File: config.mk
export PLATFORM = ihp-sg13g2
export DESIGN_NAME = mips_execute_decode
export DESIGN_NICKNAME = d
export VERILOG_FILES = /design/src/rtl/mips_execute_decode.sv
export SDC_FILE = /design/constraint.sdc
export NUM_CORES = 1
export LEC_CHECK = 0
export ABC_AREA = 1
export BUFFER_PORTS_ARGS = -buffer_cell sg13g2_buf_2
export CAP_MARGIN = 40
export CORE_ASPECT_RATIO = 0.6
export CORE_UTILIZATION = 50
export DETAILED_ROUTE_END_ITERATION = 10
export PLACE_DENSITY = 0.76
export SLEW_MARGIN = 20
export SYNTH_ARGS = -nofsm -noshare
export SYNTH_HDL_FRONTEND = slang
export SYNTH_SLANG_ARGS = --single-unit
File: constraint.sdc
create_clock -name system_clock -period 4.9 [get_ports system_clock]
set_clock_uncertainty 0.2 [all_clocks]
set_input_delay 0.49 -clock system_clock [delete_from_list [all_inputs] [get_ports system_clock]]
set_output_delay 0.49 -clock system_clock [all_outputs]
set_load 0.01 [all_outputs]
File: src/rtl/mips_execute_decode.sv
// Combined decode/execute stage: main control, ALU control and 32-bit ALU feeding a registered EX/MEM bundle.
// Optional signed-overflow detection is enabled by defining ALU_OVERFLOW_EN.
module mips_execute_decode (
    input  logic        system_clock,
    input  logic        reset,
    input  logic        in_valid,
    input  logic [31:0] instruction,
    input  logic [31:0] rs_data,
    input  logic [31:0] rt_data,
    output logic        out_valid,
    output logic [31:0] alu_result,
    output logic        zero_output,
    output logic        overflow,
    output logic [31:0] store_data,
    output logic [4:0]  write_address,
    output logic        register_write,
    output logic        memory_read,
    output logic        memory_write,
    output logic        memory_to_register,
    output logic        branch_eq,
    output logic        branch_ne,
    output logic        jump
);

    localparam logic [5:0] OP_RTYPE = 6'b000000;
    localparam logic [5:0] OP_LW    = 6'b100011;
    localparam logic [5:0] OP_SW    = 6'b101011;
    localparam logic [5:0] OP_BEQ   = 6'b000100;
    localparam logic [5:0] OP_BNE   = 6'b000101;
    localparam logic [5:0] OP_ADDI  = 6'b001000;
    localparam logic [5:0] OP_ORI   = 6'b001101;
    localparam logic [5:0] OP_LUI   = 6'b001111;
    localparam logic [5:0] OP_J     = 6'b000010;

    typedef enum logic [3:0] {
        ALU_AND = 4'b0000,
        ALU_OR  = 4'b0001,
        ALU_ADD = 4'b0010,
        ALU_SUB = 4'b0110,
        ALU_SLT = 4'b0111,
        ALU_NOR = 4'b1100
    } alu_ctrl_t;

    logic [5:0]  opcode;
    logic [5:0]  funct;
    logic [15:0] imm;
    logic [4:0]  rt_field;
    logic [4:0]  rd_field;
    logic        unused_rs_field;

    assign opcode          = instruction[31:26];
    assign rt_field        = instruction[20:16];
    assign rd_field        = instruction[15:11];
    assign funct           = instruction[5:0];
    assign imm             = instruction[15:0];
    // rs arrives already resolved through rs_data.
    assign unused_rs_field = ^instruction[25:21];

    logic       reg_dst, alu_src, zero_ext, shift_upper;
    logic [1:0] alu_op;
    logic       dec_reg_write, dec_mem_read, dec_mem_write, dec_mem_to_reg;
    logic       dec_branch_eq, dec_branch_ne, dec_jump;

    always_comb begin
        reg_dst        = 1'b0;
        alu_src        = 1'b0;
        zero_ext       = 1'b0;
        shift_upper    = 1'b0;
        alu_op         = 2'b00;
        dec_reg_write  = 1'b0;
        dec_mem_read   = 1'b0;
        dec_mem_write  = 1'b0;
        dec_mem_to_reg = 1'b0;
        dec_branch_eq  = 1'b0;
        dec_branch_ne  = 1'b0;
        dec_jump       = 1'b0;
        case (opcode)
            OP_RTYPE: begin reg_dst = 1'b1; dec_reg_write = 1'b1; alu_op = 2'b10; end
            OP_LW: begin
                alu_src = 1'b1; dec_mem_read = 1'b1; dec_mem_to_reg = 1'b1; dec_reg_write = 1'b1;
            end
            OP_SW:   begin alu_src = 1'b1; dec_mem_write = 1'b1; end
            OP_BEQ:  begin dec_branch_eq = 1'b1; alu_op = 2'b01; end
            OP_BNE:  begin dec_branch_ne = 1'b1; alu_op = 2'b01; end
            OP_ADDI: begin alu_src = 1'b1; dec_reg_write = 1'b1; end
            OP_ORI:  begin alu_src = 1'b1; zero_ext = 1'b1; dec_reg_write = 1'b1; alu_op = 2'b11; end
            OP_LUI:  begin shift_upper = 1'b1; dec_reg_write = 1'b1; end
            OP_J:    dec_jump = 1'b1;
            default: ;
        endcase
    end

    alu_ctrl_t alu_ctrl;

    always_comb begin
        alu_ctrl = ALU_ADD;
        case (alu_op)
            2'b01: alu_ctrl = ALU_SUB;
            2'b11: alu_ctrl = ALU_OR;
            2'b10: begin
                case (funct)
                    6'b100010, 6'b100011: alu_ctrl = ALU_SUB;
                    6'b100100:            alu_ctrl = ALU_AND;
                    6'b100101:            alu_ctrl = ALU_OR;
                    6'b100111:            alu_ctrl = ALU_NOR;
                    6'b101010:            alu_ctrl = ALU_SLT;
                    default:              alu_ctrl = ALU_ADD;
                endcase
            end
            default: alu_ctrl = ALU_ADD;
        endcase
    end

    logic [31:0] operand_a, operand_b, imm_ext, alu_value, final_result;

    assign operand_a = rs_data;
    assign imm_ext   = zero_ext ? {16'h0000, imm} : {{16{imm[15]}}, imm};
    assign operand_b = alu_src ? imm_ext : rt_data;

    always_comb begin
        alu_value = 32'h0;
        case (alu_ctrl)
            ALU_ADD: alu_value = operand_a + operand_b;
            ALU_SUB: alu_value = operand_a - operand_b;
            ALU_AND: alu_value = operand_a & operand_b;
            ALU_OR:  alu_value = operand_a | operand_b;
            ALU_NOR: alu_value = ~(operand_a | operand_b);
            ALU_SLT: alu_value = {31'h0, $signed(operand_a) < $signed(operand_b)};
            default: alu_value = 32'h0;
        endcase
    end

    assign final_result = shift_upper ? {imm, 16'h0000} : alu_value;

    logic ovf_next;
`ifdef ALU_OVERFLOW_EN
    logic ovf_checked;
    // Only the trapping forms (add, sub, addi) report overflow; addu/subu and address math never do.
    assign ovf_checked = (opcode == OP_ADDI) ||
                         ((opcode == OP_RTYPE) && ((funct == 6'b100000) || (funct == 6'b100010)));
    always_comb begin
        ovf_next = 1'b0;
        if (ovf_checked) begin
            if (alu_ctrl == ALU_ADD)
                ovf_next = (operand_a[31] == operand_b[31]) && (final_result[31] != operand_a[31]);
            else if (alu_ctrl == ALU_SUB)
                ovf_next = (operand_a[31] != operand_b[31]) && (final_result[31] != operand_a[31]);
        end
    end
`else
    assign ovf_next = 1'b0;
`endif

    // Control strobes are squashed on bubbles so downstream stages never act on stale decode.
    always_ff @(posedge system_clock or negedge reset) begin
        if (!reset) begin
            out_valid          <= 1'b0;
            alu_result         <= 32'h0;
            zero_output        <= 1'b0;
            overflow           <= 1'b0;
            store_data         <= 32'h0;
            write_address      <= 5'h0;
            register_write     <= 1'b0;
            memory_read        <= 1'b0;
            memory_write       <= 1'b0;
            memory_to_register <= 1'b0;
            branch_eq          <= 1'b0;
            branch_ne          <= 1'b0;
            jump               <= 1'b0;
        end else begin
            out_valid          <= in_valid;
            alu_result         <= final_result;
            zero_output        <= (final_result == 32'h0);
            overflow           <= ovf_next & in_valid;
            store_data         <= rt_data;
            write_address      <= reg_dst ? rd_field : rt_field;
            register_write     <= dec_reg_write & in_valid;
            memory_read        <= dec_mem_read & in_valid;
            memory_write       <= dec_mem_write & in_valid;
            memory_to_register <= dec_mem_to_reg & in_valid;
            branch_eq          <= dec_branch_eq & in_valid;
            branch_ne          <= dec_branch_ne & in_valid;
            jump               <= dec_jump & in_valid;
        end
    end

endmodule

### Word-level counts from Yosys, hierarchy flattened

Index checks and enable logic that the tools add are counted.

* add/sub/neg operators: 2
* $lt $le $gt $ge: 1
* equal/unequal tests: 22
* multiplexer cells: 18
* bitwise gates (word level): 9
* reduce and logical (&&, ||, !) cells: 7

Operators by type and width (number)
* $pmux 32 s6: 1
* $mux 32: 3
* $eq 6x6->1 const B: 8
* $add 32x32->32: 1
* $and 32x32->32: 1
* $logic_not 32->1: 1
* $lt 32x32->1: 1
* $not 32->32: 1
* $or 32x32->32: 1
* $sub 32x32->32: 1
* $pmux 4 s5: 1
* $eq 6x4->1 const B: 3
* $eq 6x3->1 const B: 2
* $pmux 4 s3: 1
* $mux 1: 10
* $eq 4x3->1 const B: 2
* $and 1x1->1: 6
* $eq 6x2->1 const B: 1
* $logic_not 6->1: 1
* $pmux 2 s3: 1
* $mux 5: 1
* $reduce_or 5->1: 1
* $eq 2x2->1 const B: 2
* $eq 4x1->1 const B: 1
* other kinds (6): 7

* bits in registers: 77
* input port bits: 99
* output and inout bits: 79
* word-level logic and storage cells: 70

### Depth between registers and ports, before layout

Gate-level depths: netlist (run 1).

* depth after elaboration: 9
* depth in mapped cells: 63
* mapped depth without buffers: 62

### Worst setup path before layout (run 1)

No wires, ideal clock.

* kind: input-to-reg
* from: in instruction[28]
* to: reg zero_output
* setup time: 0.119 ns
* arrival: 3.704 ns
* required time: 4.581 ns
* slack: 0.877 ns
* stages on the path: 56
* path buffers: 1
* path through: buf_8 nor2_2 nand3_1 nand2_2 nand2_2 o21ai_1 xnor2_1 o21ai_1 nand2_2 nand2_1 nand2_2 nand2_2 nand2_2 nand2_1 nand2_2 nand2_2 nand2_2 nand2_2 [20 not listed] nand2_2 nand2_2 nand2_2 nand2_2 nand2_2 nand2_2 nand2_2 nand2_2 nand3_1 nand2_2 nand2b_1 nand3_1 nand2_1 o21ai_1 nand2_2 nor2_2 nand3_1 nor2_2

* word-level cells in the longest chain between the ends: 9
* elaborated cells between the ends (all ways): 35
* classes of those cells: 2 x add/sub; 1 x order compare; 15 x eq/ne; 9 x mux; 3 x bitwise; 5 x reduce/logical

RTL lines
* start, declared: line 7 `input logic [31:0] instruction,`
* branches (longest 7 deep; another with $sub 32x32->32)
* $mux 32 (*): line 133 `assign final_result = shift_upper ? {imm, 16'h0000} : alu_value;`
* $logic_not 32->1 (*): line 173 `zero_output <= (final_result == 32'h0);`
* end signal, assigned: line 173
* end, declared: line 12 `output logic zero_output,`

Every way passes the cells marked *.

### Worst setup path after layout (run 1)

* from: in instruction[30]
* to: reg zero_output

Same word-level chain as after synthesis.

==> results of run 1 <==
## power breakdown
group	internal (mW)	switching [mW]
Combinational	0.154	0.251
Clock	0.490	0.225
Sequential	0.911	0.0108
Total	1.56	0.487
## through the flow
stage / hold slack [ps] / setup WS (ps)
3_3_place_gp: 388 / 198
6_report: 82.1 / 362
4_1_cts: 44.7 / 346
2_1_floorplan: 322 / 877
5_1_grt: 37.4 / -17.8
3_5_place_dp: 387 / 58.2
## final cells by class
cell class,instances,share of cell area
tie,1,0.000533
sequential,77,0.277
clock buffer,17,0.0550
timing repair buffer,230,0.146
clock inverter,3,0.00120
multi-input combinational,690,0.456
inverter,159,0.0638
## sequential cells by signal, summed over array words and instances (netlist names)
register / flops
memory_to_register: 1
register_write: 1
branch_eq: 1
branch_ne: 1
zero_output: 1
alu_result: 32
jump: 1
memory_write: 1
out_valid: 1
write_address: 5
store_data: 32
## logic make-up after synthesis
group                     after synthesis  synth area share
AOI/OAI and AO/OA                     188             0.168
xor gates and xnor gates                9            0.0118
buffers and inverters                 188             0.101
DFF                                    77             0.340
other                                   1          0.000654
and+or+nand+nor                       493             0.378
## cells in the mapped netlist, types with 2 or more instances
cell,number,share of area
nand3_1,76,0.062
a21o_1,8,0.0092
buf_1,24,0.016
nand2_2,68,0.067
a22oi_1,11,0.011
nor3_1,9,0.0074
and2_1,6,0.0049
nand2_1,156,0.10
inv_2,2,0.0013
dfrbpq_1,77,0.34
buf_8,2,0.0043
nor2_2,11,0.011
o21ai_1,57,0.047
a21oi_1,92,0.075
nor3_2,2,0.0029
xnor2_1,8,0.010
nor2b_1,6,0.0049
nand2b_2,6,0.0078
nand2b_1,13,0.011
a221oi_1,19,0.025
and3_1,5,0.0057
nor4_1,9,0.0088
inv_1,157,0.077
buf_2,2,0.0016
nor2_1,123,0.080
nand4_1,2,0.0020
## worst max-delay path by stage
stage	start	endpoint	slack (ps)	cells past startpoint
6_report	instruction[30]	zero_output	360	62
2_1_floorplan	instruction[28]	zero_output	880	56
3_5_place_dp	instruction[30]	zero_output	60	53
3_3_place_gp	instruction[30]	zero_output	200	35
5_1_grt	instruction[30]	zero_output	-20	62
4_1_cts	instruction[30]	zero_output	350	53
## per-layer routing
layer	global-route usage	up-vias	part of all wire	routed length [um]
Metal4	0.000532	3	0.033	1010
Metal3	0.221	206	0.51	15700
Metal5	0	-	0.00033	10
Metal2	0.261	3274	0.46	14000
Metal1	-	3562	-	-
## what timing repair did
| item | CTS | global route |
|---|---|---|
| gates resized for setup | 0 | 6 |
| hold buffers | 0 | 0 |
| endpoints found under the setup margin | 0 | 3 |
| setup buffers | 0 | 3 |
==> reports/summary.md, run 1 <==
The worst setup path is of the in2reg kind. Clock tree synthesis inserted a total of 17 buffers. For this design the static power due to leakage is 581 nW. The logs give 0.120 for the global router's overall resource usage and 6210 sq um for the area of the multi-input gates.

Data on the critical path arrives at its endpoint at 4520 ps. Max-cap violations in this run came to 0. The utilization after layout came out at 0.625. The maximum ir drop on the vdd rail was 4.99 mV; the clock-pin transition on the worst setup and hold timing paths was 30 ps. The sum of negative setup slack was 0 ps.

In this run the clock root is driven by a buf_8. The cell area power density is 150 nW/um^2. Kind of end point of the critical path: a register.

After detailed routing, the number of vias per cell comes to 5.99. The critical path's most frequent cell was nand2_2. The tools report the number of max-fanout violations in the final report as 1.

Along the worst path, the maximum fanout reaches 5. The required arrival time at the worst endpoint was 4880 ps; the average size of a mapped cell was 11.6 sq um. The floorplan has 30 rows.

Before antenna repair, the detailed router went through 5 iterations. STA classifies the critical path startpoint as an input port. The number of hold violations in the final report is 0, and the post-placement cell area is 12800 sq um.

The logs give 25000 um for the half-perimeter wire length after detailed placement and 178 for the number of ports placed on the die boundary. The share of final-layout standard cells stronger than drive strength 1 came out at 0.244. The launch point of the worst hold path is rt_data[27]. For the final standard cell count with taps included and fillers excluded, the log shows 1177.

Including well taps, the total number of placed cells is 1154. Static timing analysis puts the maximum clock frequency at 220 MHz. The total overflow left after global routing is 0. After detailed routing, the number of remaining DRC violations is 0.

The H-tree depth reported by CTS came out at 4. The layout-stage area growth over the synthesis result came out at 22.7%. Once detail routing completed, the nets flagged for antenna violations numbered 0. After detailed routing, the average wire length per cell comes to 26.1 um. The number of buffers inserted by port buffering works out to 171. The number of nets in the final layout was 1275; the wire length of the first global-routing pass was 46500 um. The horizontal extent of the die is 227 um, and the routed via count is 7045. Entering global routing, the biggest net connects 17 pins. Synthesis instantiated 31 different standard cells from the library. The sequential area share after synthesis came out at 0.340. The cell area that synthesis handed to floorplanning was 11100 sq um. The clock drives 77 sinks. Routability-driven placement finished with a final weighted congestion of 0.548.

The post-layout minimum cycle time was 4540 ps; the filler cell count was 1248. Measured along the y axis, the die boundary spans 150 um. Net count after synthesis: 1055.

TritonCTS built the clock tree. The ratio of final minimum period to clock period is 0.926, and the area of all sequential standard cells is 3770 sq um. The run gives 2.04 mW as the total power. The run gives 7086 as the via count of the first global-routing pass.

Top flip-flop cell by instance count after synthesis: dfrbpq_1. In this run, synthesis produced a sequential element count of 77. The yosys synthesis warning count was 1; the initial core utilization was 0.510. Summing all non-filler instances in the final layout gives an area of 13600 sq um. The library cells used most frequently in the layout, excluding fill and tap cells, are buf_2 (177), inv_1 (160), nand2_1 (155).

The tools report the count of final max-slew check failures as 0. For hold timing, the worst endpoint is store_data[27]. The flow inserted 0 tap cells. Setup violations remaining at the end of the flow were counted as 0. Leading cell type in the layout, fill and taps excluded: buf_2. The cell depth of the worst hold path works out to 1.

The flow ran to the end, but the final reports show violations. In this run the deepest clock path goes through 2 buffers. On the critical path the largest part of the delay comes from simple AND/OR/NAND/NOR gates. The count of buffering cells on the critical path with inverters included came out at 3. Synthesis produced 956 cells.

The class of the tightest hold or removal check was in2reg. The repair_antennas step left the layout with diodes totalling 0. The die outline area came out at 34200 sq um. The slowest stage of the critical path belongs to the cell nand3_1. The final reports fail on max-fanout violations.

The run gives 0 as the number of antenna violations at the first check in global routing. Transition time at the pin with the least slew margin: 566 ps. The logs give 21800 sq um for the placeable core region and 30700 um for the wire length reported by the detailed router. The logs give 435 for the number of DRC markers after the initial detailed-route iteration and 0.774 for the worst slew margin relative to its limit. On the worst path, the slowest cell contributes a delay of 170 ps.
(Power assumes the default switching activity.)
==> inputs of run 2 (changes only) <==
- ABC_AREA: 1 -> not set
- PLACE_DENSITY: 0.76 -> 0.75
- clock period: 4.9 -> 3.85 ns (I/O delays scaled with it)
==> run 2 against run 1 <==
Net effect: the run ends with max-fanout violations, negative setup slack unresolved; utilization up 6.0 points; clock power grew 29%; combinational power increased by 140%; via count rose by 69%; area after synthesis grew 38%; clock-buffer cell count unchanged; sequential cell count is the same; final cell count up 51%; sequential power increased by 29%; routed wire length grew 72%; hold slack got worse by 58 ps; sequential share of layout area down 9.2 points; critical endpoint unchanged; highest routed layer unchanged.
==> reports/summary.md, run 2 <==
The run finished, with violations left. The final reports fail on max-fanout violations, negative setup slack. The logs give 0 (unchanged) for the count of final max-slew check failures and 0 (unchanged) for the max-capacitance violation count. The number of core rows was 35 (+17%). The transition time at the pin with the least slew margin was 538 ps (-27.7 ps). For the tightest hold margin, the log shows 24.0 ps (-58.0 ps). The logs give 1777 (+51%) for the final standard cell count with taps included and fillers excluded and 15300 sq um (+38%) for the post-synthesis instance area. The run gives 0 (unchanged) as the number of antenna repair diodes.

The Metal2 usage is 0.324 (+0.0634), and the horizontal extent of the die is 261 um (+15%). The run gives 1 (unchanged) as the yosys synthesis warning count. The area growth from synthesis to layout is 33.5%. The routed length per placed instance was 29.7 um (+14%); the achievable frequency was 256 MHz. The worst slew margin relative to its limit is 0.785 (+0.0111). The class of the tightest hold or removal check is in2reg. The layer with the highest usage is Metal2. The H-tree depth reported by CTS was 4 (unchanged).

The run gives 0 (unchanged) as the number of hold violations in the final report. For the routed via count, the log shows 11900 (+69%). The maximum fanout count along the critical path works out to 7 (+2). The critical-path cell with the highest stage delay is a221oi_1. The clock-pin transition on the worst setup and hold timing paths is 30 ps (about the same), and the worst path setup slack after routing is -54.1 ps (-416 ps). The maximum ir drop on the vdd rail was 3.45 mV (-31%). The tools report the sort of element at the start of the critical path as an input port. The total clock buffers created by CTS was 17 (unchanged); the number of buffers on the longest clock path was 2 (unchanged). The ratio of final minimum period to clock period came out at 1.01.

The net count after synthesis was 1364 (+29%). The number of cells produced by synthesis was 1265 (+32%). The global-route track usage on Metal3 came out at 0.270 (+0.0487). Top flip-flop cell by instance count after synthesis: dfrbpq_1. The height of the chip is 170 um (+13%). The total of flip-flops plus latches after synthesis came out at 77 (unchanged). For the placeable core region, the log shows 29800 sq um (+37%). The leakage power is 727 nW (+25%), and the number of buffers inserted by port buffering is 171 (unchanged).

The utilization after layout was 0.685 (+0.0598); the average vias per placed instance was 6.70 (+12%). The area share of the leading cell type in the synthesized netlist works out to 0.247 (-0.0931). For the required arrival time at the worst endpoint, the log shows 3820 ps (-1060 ps). The filler cell count came out at 1519 (+22%). The logs give 10100 sq um (+63%) for the area of the multi-input gates and 1062 (+140%) for the number of DRC markers after the initial detailed-route iteration. Number of ports placed on the die boundary: 178 (unchanged). The most common cell in the netlist is o21ai_1.

The wire length reported by the detailed router is 52800 um (+72%), and the number of max-fanout violations in the final report is 1 (unchanged). The share of final-layout standard cells stronger than drive strength 1 came out at 0.177 (-0.0666). The via count of the first global-routing pass was 11000 (+55%).

The overall overflow remaining after global route is 0 (unchanged), and the cell area power density is 151 nW/um^2 (+0.65%). The first-pass iteration count of the detailed router came out at 5 (unchanged). In the layout the commonest cells are buf_1 (343), buf_2 (223), o21ai_1 (149). Final setup violation count: 1 (+1).

Setup repair after global routing could not meet its margin everywhere. For the setup slack after placement, the log shows -287 ps (-345 ps). In the final layout, the registers with the most flip-flops are alu_result (32), store_data (32), write_address (5). The tools report the area of all sequential standard cells as 3770 sq um (unchanged). The commonest cells after synthesis are o21ai_1 (149), nor2_1 (128), a21oi_1 (117), nand2_1 (98), buf_1 (85). The tools report the data arrival time at the worst-slack endpoint as 3880 ps (-640 ps). The run gives 17 (unchanged) as the largest net degree at the start of global routing. Largest stage delay on the critical path: 260 ps (+90 ps). CTS placed an instance of buf_8 at the clock tree root.

By instance count, the cell type seen most on the critical path is o21ai_1. The cell depth of the worst hold path was 1 (unchanged). The number of nets in the final layout is 1875 (+47%), and the die outline area is 44400 sq um (+30%). The average size of a mapped cell is 12.1 sq um (+4.1%). Kind of end point of the critical path: a register.

The post-layout minimum cycle time came out at 3900 ps. TritonCTS sink count: 77 (unchanged). For the count of unresolved DRC violations after routing, the log shows 0 (unchanged). Yosys attributes the largest share of cell area to dfrbpq_1 (25%), o21ai_1 (8.8%), a21oi_1 (6.9%), nor2_1 (6.1%), nand2_1 (4.7%). For the sum of negative setup slack, the log shows -54.1 ps (-54.1 ps). The library cell used most frequently in the layout, excluding fill and tap cells, is buf_1. TritonCTS built the clock tree.

The inserted tap cell count came out at 0 (unchanged). Summed over all instances, the cell type with the most area after synthesis is dfrbpq_1. The weighted congestion at the end of routability-driven global placement is 0.600 (+9.5%).

The critical path is of the in2reg type. The initial core utilization is 0.513 (+0.00354). Metal4 demand-to-capacity share in global routing: 0.00432 (+0.00379). The run gives 0 (unchanged) as the number of routed nets with antenna violations. The half-perimeter wire length after detailed placement was 41200 um (+65%); the wire length of the first global-routing pass was 76500 um (+64%). The sequential area share after synthesis came out at 0.247 (-0.0931). The run gives 40 (+29%) as the distinct cell type count of the synthesized netlist.

The number of antenna violations at the first check in global routing is 0 (unchanged). The worst hold path begins at rt_data[11]. The worst hold path terminates at store_data[11].

Cell count after placement: 1676 (+45%). The global router's overall resource usage was 0.149 (+0.0289).
-- run 2: cell count changes in the layout (fill, tap and decap cells not counted), moves of 32 or more --
cell and change:
nand2_1 -59, dlygate4sd3_1 +32, nor3_1 +41, buf_2 +46
a21o_1 +35, o21ai_1 +92, nand2_2 -64, a22oi_1 +41
buf_1 +290, inv_1 -90
-- run 2: power by group --
part	switching, mW	internal, mW
clock network	0.300	0.624
registers	0.0144	1.17
logic	0.553	0.415
-- run 2: worst max-delay path by stage --
stage               slack, ps            start  cells past startpoint           to
CTS                        30  instruction[31]                     27  zero_output
detailed placement       -290  instruction[31]                     27  zero_output
global route             -140  instruction[27]                     28  zero_output
global placement         -100  instruction[26]                     25  zero_output
floorplan                 290  instruction[26]                     24  zero_output
finish                    -50  instruction[31]                     27  zero_output
-- run 2: through the flow --
step                      power (mW)  instance area (sq um)
final                           3.08                  20400
after CTS                       3.01                  19800
after global routing            3.20                  20400
after global placement          2.03                  18500
after detailed placement        2.06                  18500
after floorplan                 1.69                  15300
-- run 2: cell type report --
class / instances / share of cell area
clock buffer: 17 / 0.0367
clock inverter: 3 / 0.000800
inverter: 68 / 0.0182
multi-input combinational: 996 / 0.496
sequential: 77 / 0.185
tie: 1 / 0.000356
timing repair buffer: 615 / 0.263
-- run 2: repair_timing --
action	4_1_cts	5_1_grt
setup buffers	0	49
setup endpoints to repair	0	4
endpoints found under the hold margin	31	1
resized for setup	0	40
hold buffers	31	1
-- run 2: kinds of logic (layout without fill, tap and decap cells) --
family,count (synthesis),in the layout,share of synthesized area
and+or+nand+nor,503,503,0.291
AOI/OAI and AO/OA,414,414,0.281
buffers and inverters,191,703,0.100
DFF,77,77,0.247
xor gates and xnor gates,55,55,0.0522
muxes,24,24,0.0287
other,1,1,0.000475
-- run 2: worst max-delay path, delay by kind of cell --
family	cells	cell delay (ps)
compound gates	11	1540
simple gates	7	980
buf+inv	8	820
mux	1	150
-- run 2: layer usage --
layer   routed length, um  share of wire
Metal5                765          0.014
Metal2              21700           0.41
Metal4               4450          0.084
Metal3              25900           0.49
==> inputs of run 3 (changes only) <==
- CORE_ASPECT_RATIO: 0.6 -> not set
- RECOVER_POWER: not set -> 50
==> run 3 against run 2 <==
Net effect: the flow finishes with violations (max-fanout violations); clock power fell by 2%; routed wire length fell by 11%; non-clock buffer count fell by 24; sequential power barely moved; global-route usage fell by 1.3 points; critical path depth fell by 3; total power fell by 2.9%; sequential cell count did not move; clock-buffer cell count did not move; final cell count fell by 1.4%.
==> reports/summary.md, run 3 (synthesis results as in run 2) <==
The average vias per placed instance came out at 6.53 (-2.5%). Leakage power: 717 nW (-1.4%). The achievable frequency was 270 MHz (+5.5%). The library cells used most frequently in the layout, excluding fill and tap cells, are buf_1 (407), o21ai_1 (149), buf_2 (141). The tools report the net switching power as 0.804 mW (-7.3%).

The tools report the sort of element at the start of the critical path as an input port. The global router's overall resource usage came out at 0.135 (-0.0132). The global-route track usage on Metal3 was 0.216 (-0.0534); the H-tree depth reported by CTS was 4 (unchanged).

The count of final max-slew check failures is 0 (unchanged). The tools report the total power as 2.99 mW (-2.9%). The logs give 0.516 (+0.00251) for the initial core utilization and 38.4 ps (+14.4 ps) for the tightest hold margin. The largest net degree at the start of global routing was 17 (unchanged). TritonCTS built the clock tree. The number of ports placed on the die boundary came out at 178 (unchanged). The post-layout minimum cycle time was 3700 ps (-202 ps); the via count of the first global-routing pass was 10300 (-6.7%).

The required arrival time at the worst endpoint came out at 3830 ps (about the same). The logs give 69700 um (-8.8%) for the wire length of the first global-routing pass and 20900 um (-19%) for the routed length on Metal3. The inserted tap cell count was 0 (unchanged). The library cell used most frequently in the layout, excluding fill and tap cells, is buf_1.

Final setup violation count: 0 (-1). Die outline area: 44000 sq um (-0.90%). Routed via count: 11500 (-3.8%). The half-perimeter wire length after detailed placement came out at 37700 um (-8.7%).

The run finished, with violations left. The worst path setup slack after routing was 148 ps (+202 ps). For the filler cell count, the log shows 1603 (+5.5%). The transition time at the pin with the least slew margin was 517 ps (-21.1 ps); the weighted congestion at the end of routability-driven global placement was 0.575 (-4.2%). The logs give 21600 um (-0.34%) for the Metal2 wire length and -208 ps (+78.6 ps) for the setup slack after placement. The routed length per placed instance works out to 26.9 um (-9.5%). Maximum fanout count along the critical path: 7 (unchanged).

The logs give 2 (unchanged) for the number of buffers on the longest clock path and 3770 sq um (unchanged) for the area of all sequential standard cells. The critical-path cell with the highest stage delay is nor4_2. The worst slew margin relative to its limit was 0.794 (+0.00843); the final standard cell count with taps included and fillers excluded was 1753 (-1.4%).

Clock tree root buffer cell: buf_8. The height of the chip was 210 um (+23%); the TritonCTS sink count was 77 (unchanged). The count of unresolved DRC violations after routing came out at 0 (unchanged).

The logs give 0 (unchanged) for the number of hold violations in the final report and 0 (unchanged) for the number of antenna violations at the first check in global routing. The number of routed nets with antenna violations is 0 (unchanged). The largest stage delay on the critical path works out to 250 ps (about the same). The number of core rows is 45 (+29%), and the Metal4 demand-to-capacity share in global routing is 0.00700 (+0.00268).

The share of final-layout standard cells stronger than drive strength 1 was 0.127 (-0.0501); the utilization after layout was 0.675 (-0.0101). For the number of DRC markers after the initial detailed-route iteration, the log shows 1149 (+8.2%). For the routed wire length on Metal4, the log shows 4470 um (+0.40%).

Ratio of final minimum period to clock period: 0.961 (-0.0526). For the total clock buffers created by CTS, the log shows 17 (unchanged). The logs give 3690 ps (-190 ps) for the data arrival time at the worst-slack endpoint and 1677 (+0.060%) for the cell count after placement. The run gives 0.300 (-0.014) as the logic gate share of total power. First-pass iteration count of the detailed router: 5 (unchanged). The number of max-fanout violations in the final report was 1 (unchanged); the cell area power density was 150 nW/um^2 (-0.94%). The checks that failed: max-fanout violations. The class of the tightest hold or removal check is in2reg.

For the number of nets in the final layout, the log shows 1851 (-1.3%). Horizontal extent of the die: 210 um (-20%). The area of the multi-input gates is 10100 sq um (+0.11%). The switching portion of total power was 0.269 (-0.0129).

The kind of end point of the critical path is a register. The critical path in this run is classified as in2reg. The clock share of power was 0.303 (+0.003). Cell-internal power: 2.19 mW (-1.1%). The logs give 3.11 mV (-9.8%) for the maximum ir drop on the vdd rail and 47100 um (-11%) for the wire length reported by the detailed router. The layer flagged by global routing as most heavily used is Metal2.

The tools report the max-capacitance violation count as 0 (unchanged). The tools report the Metal2 usage as 0.331 (+0.00712). The clock-pin transition on the worst setup and hold timing paths came out at 30 ps (about the same). Compared with the post-synthesis result, the final layout area differs by 30.9%. The overall overflow remaining after global route is 0 (unchanged).

Cell depth of the worst hold path: 3 (+2). In the final layout, the registers with the most flip-flops are alu_result (32), store_data (32), write_address (5). The placeable core region came out at 29600 sq um (-0.49%). The number of antenna repair diodes was 0 (unchanged); the number of buffers inserted by port buffering was 171 (unchanged).

Traced cell by cell, the critical path runs through buf_2, or3_2, o21ai_1, buf_2, buf_1, a21oi_1, o21ai_1, a22oi_1, a221oi_1, nor3_2, buf_1, a221oi_1, nor4_2, a21oi_2, nor4_2, nor4_2, a22oi_1, nor3_2, nand2_1, a221oi_1, buf_2, mux2_1, a22oi_1, nor2_1. The share of power burned in registers was 0.397 (+0.011).
run 3: power groups by stage:
stage / registers, mW / clock network [mW] / logic, mW
6_report: 1.19 / 0.907 / 0.897
5_1_grt: 1.19 / 0.952 / 0.973
4_1_cts: 1.19 / 0.918 / 0.862
3_5_place_dp: 1.20 / 0 / 0.837
3_3_place_gp: 1.20 / 0 / 0.820
2_1_floorplan: 1.22 / 0 / 0.476
run 3: timing repair:
item,in CTS,in global routing
gates resized for setup,0,38
hold buffers,32,1
endpoints found under the hold margin,32,1
setup endpoints to repair,0,3
setup buffers,0,23
run 3: critical path: cells and delay by family:
kind,cells,cell delay [ps]
and+or+nand+nor,8,1030
muxes,1,160
AOI/OAI and AO/OA,10,1580
buffers and inverters,5,550
run 3: layout make-up:
type                       count  area share
multi-input combinational    996       0.507
sequential                    77       0.189
tie                            1    0.000363
clock buffer                  17      0.0375
timing repair buffer         591       0.248
clock inverter                 3    0.000816
inverter                      68      0.0186
run 3: layer usage:
metal | share of wire | vias up
Metal4 | 0.095 | 16
Metal3 | 0.44 | 711
Metal1 | - | 5484
Metal2 | 0.46 | 5240
Metal5 | 0.0029 | -
run 3: final timing paths:
| check | startpoint | to | slack, ps |
|---|---|---|---|
| max | instruction[31] | zero_output | 150 |
| min | instruction[19] | write_address[3] | 40 |
| max in group asynchronous | reset | alu_result[9] | 2540 |
| min in group asynchronous | reset | store_data[29] | 120 |
run 3: per-stage QoR:
| stage | area, sq um | TNS (ps) |
|---|---|---|
| after detailed placement | 18400 | -467 |
| after global routing | 20000 | -34.7 |
| after CTS | 19700 | 0 |
| final | 20000 | 0 |
| after global placement | 18400 | -139 |
| after floorplan | 15300 | 0 |
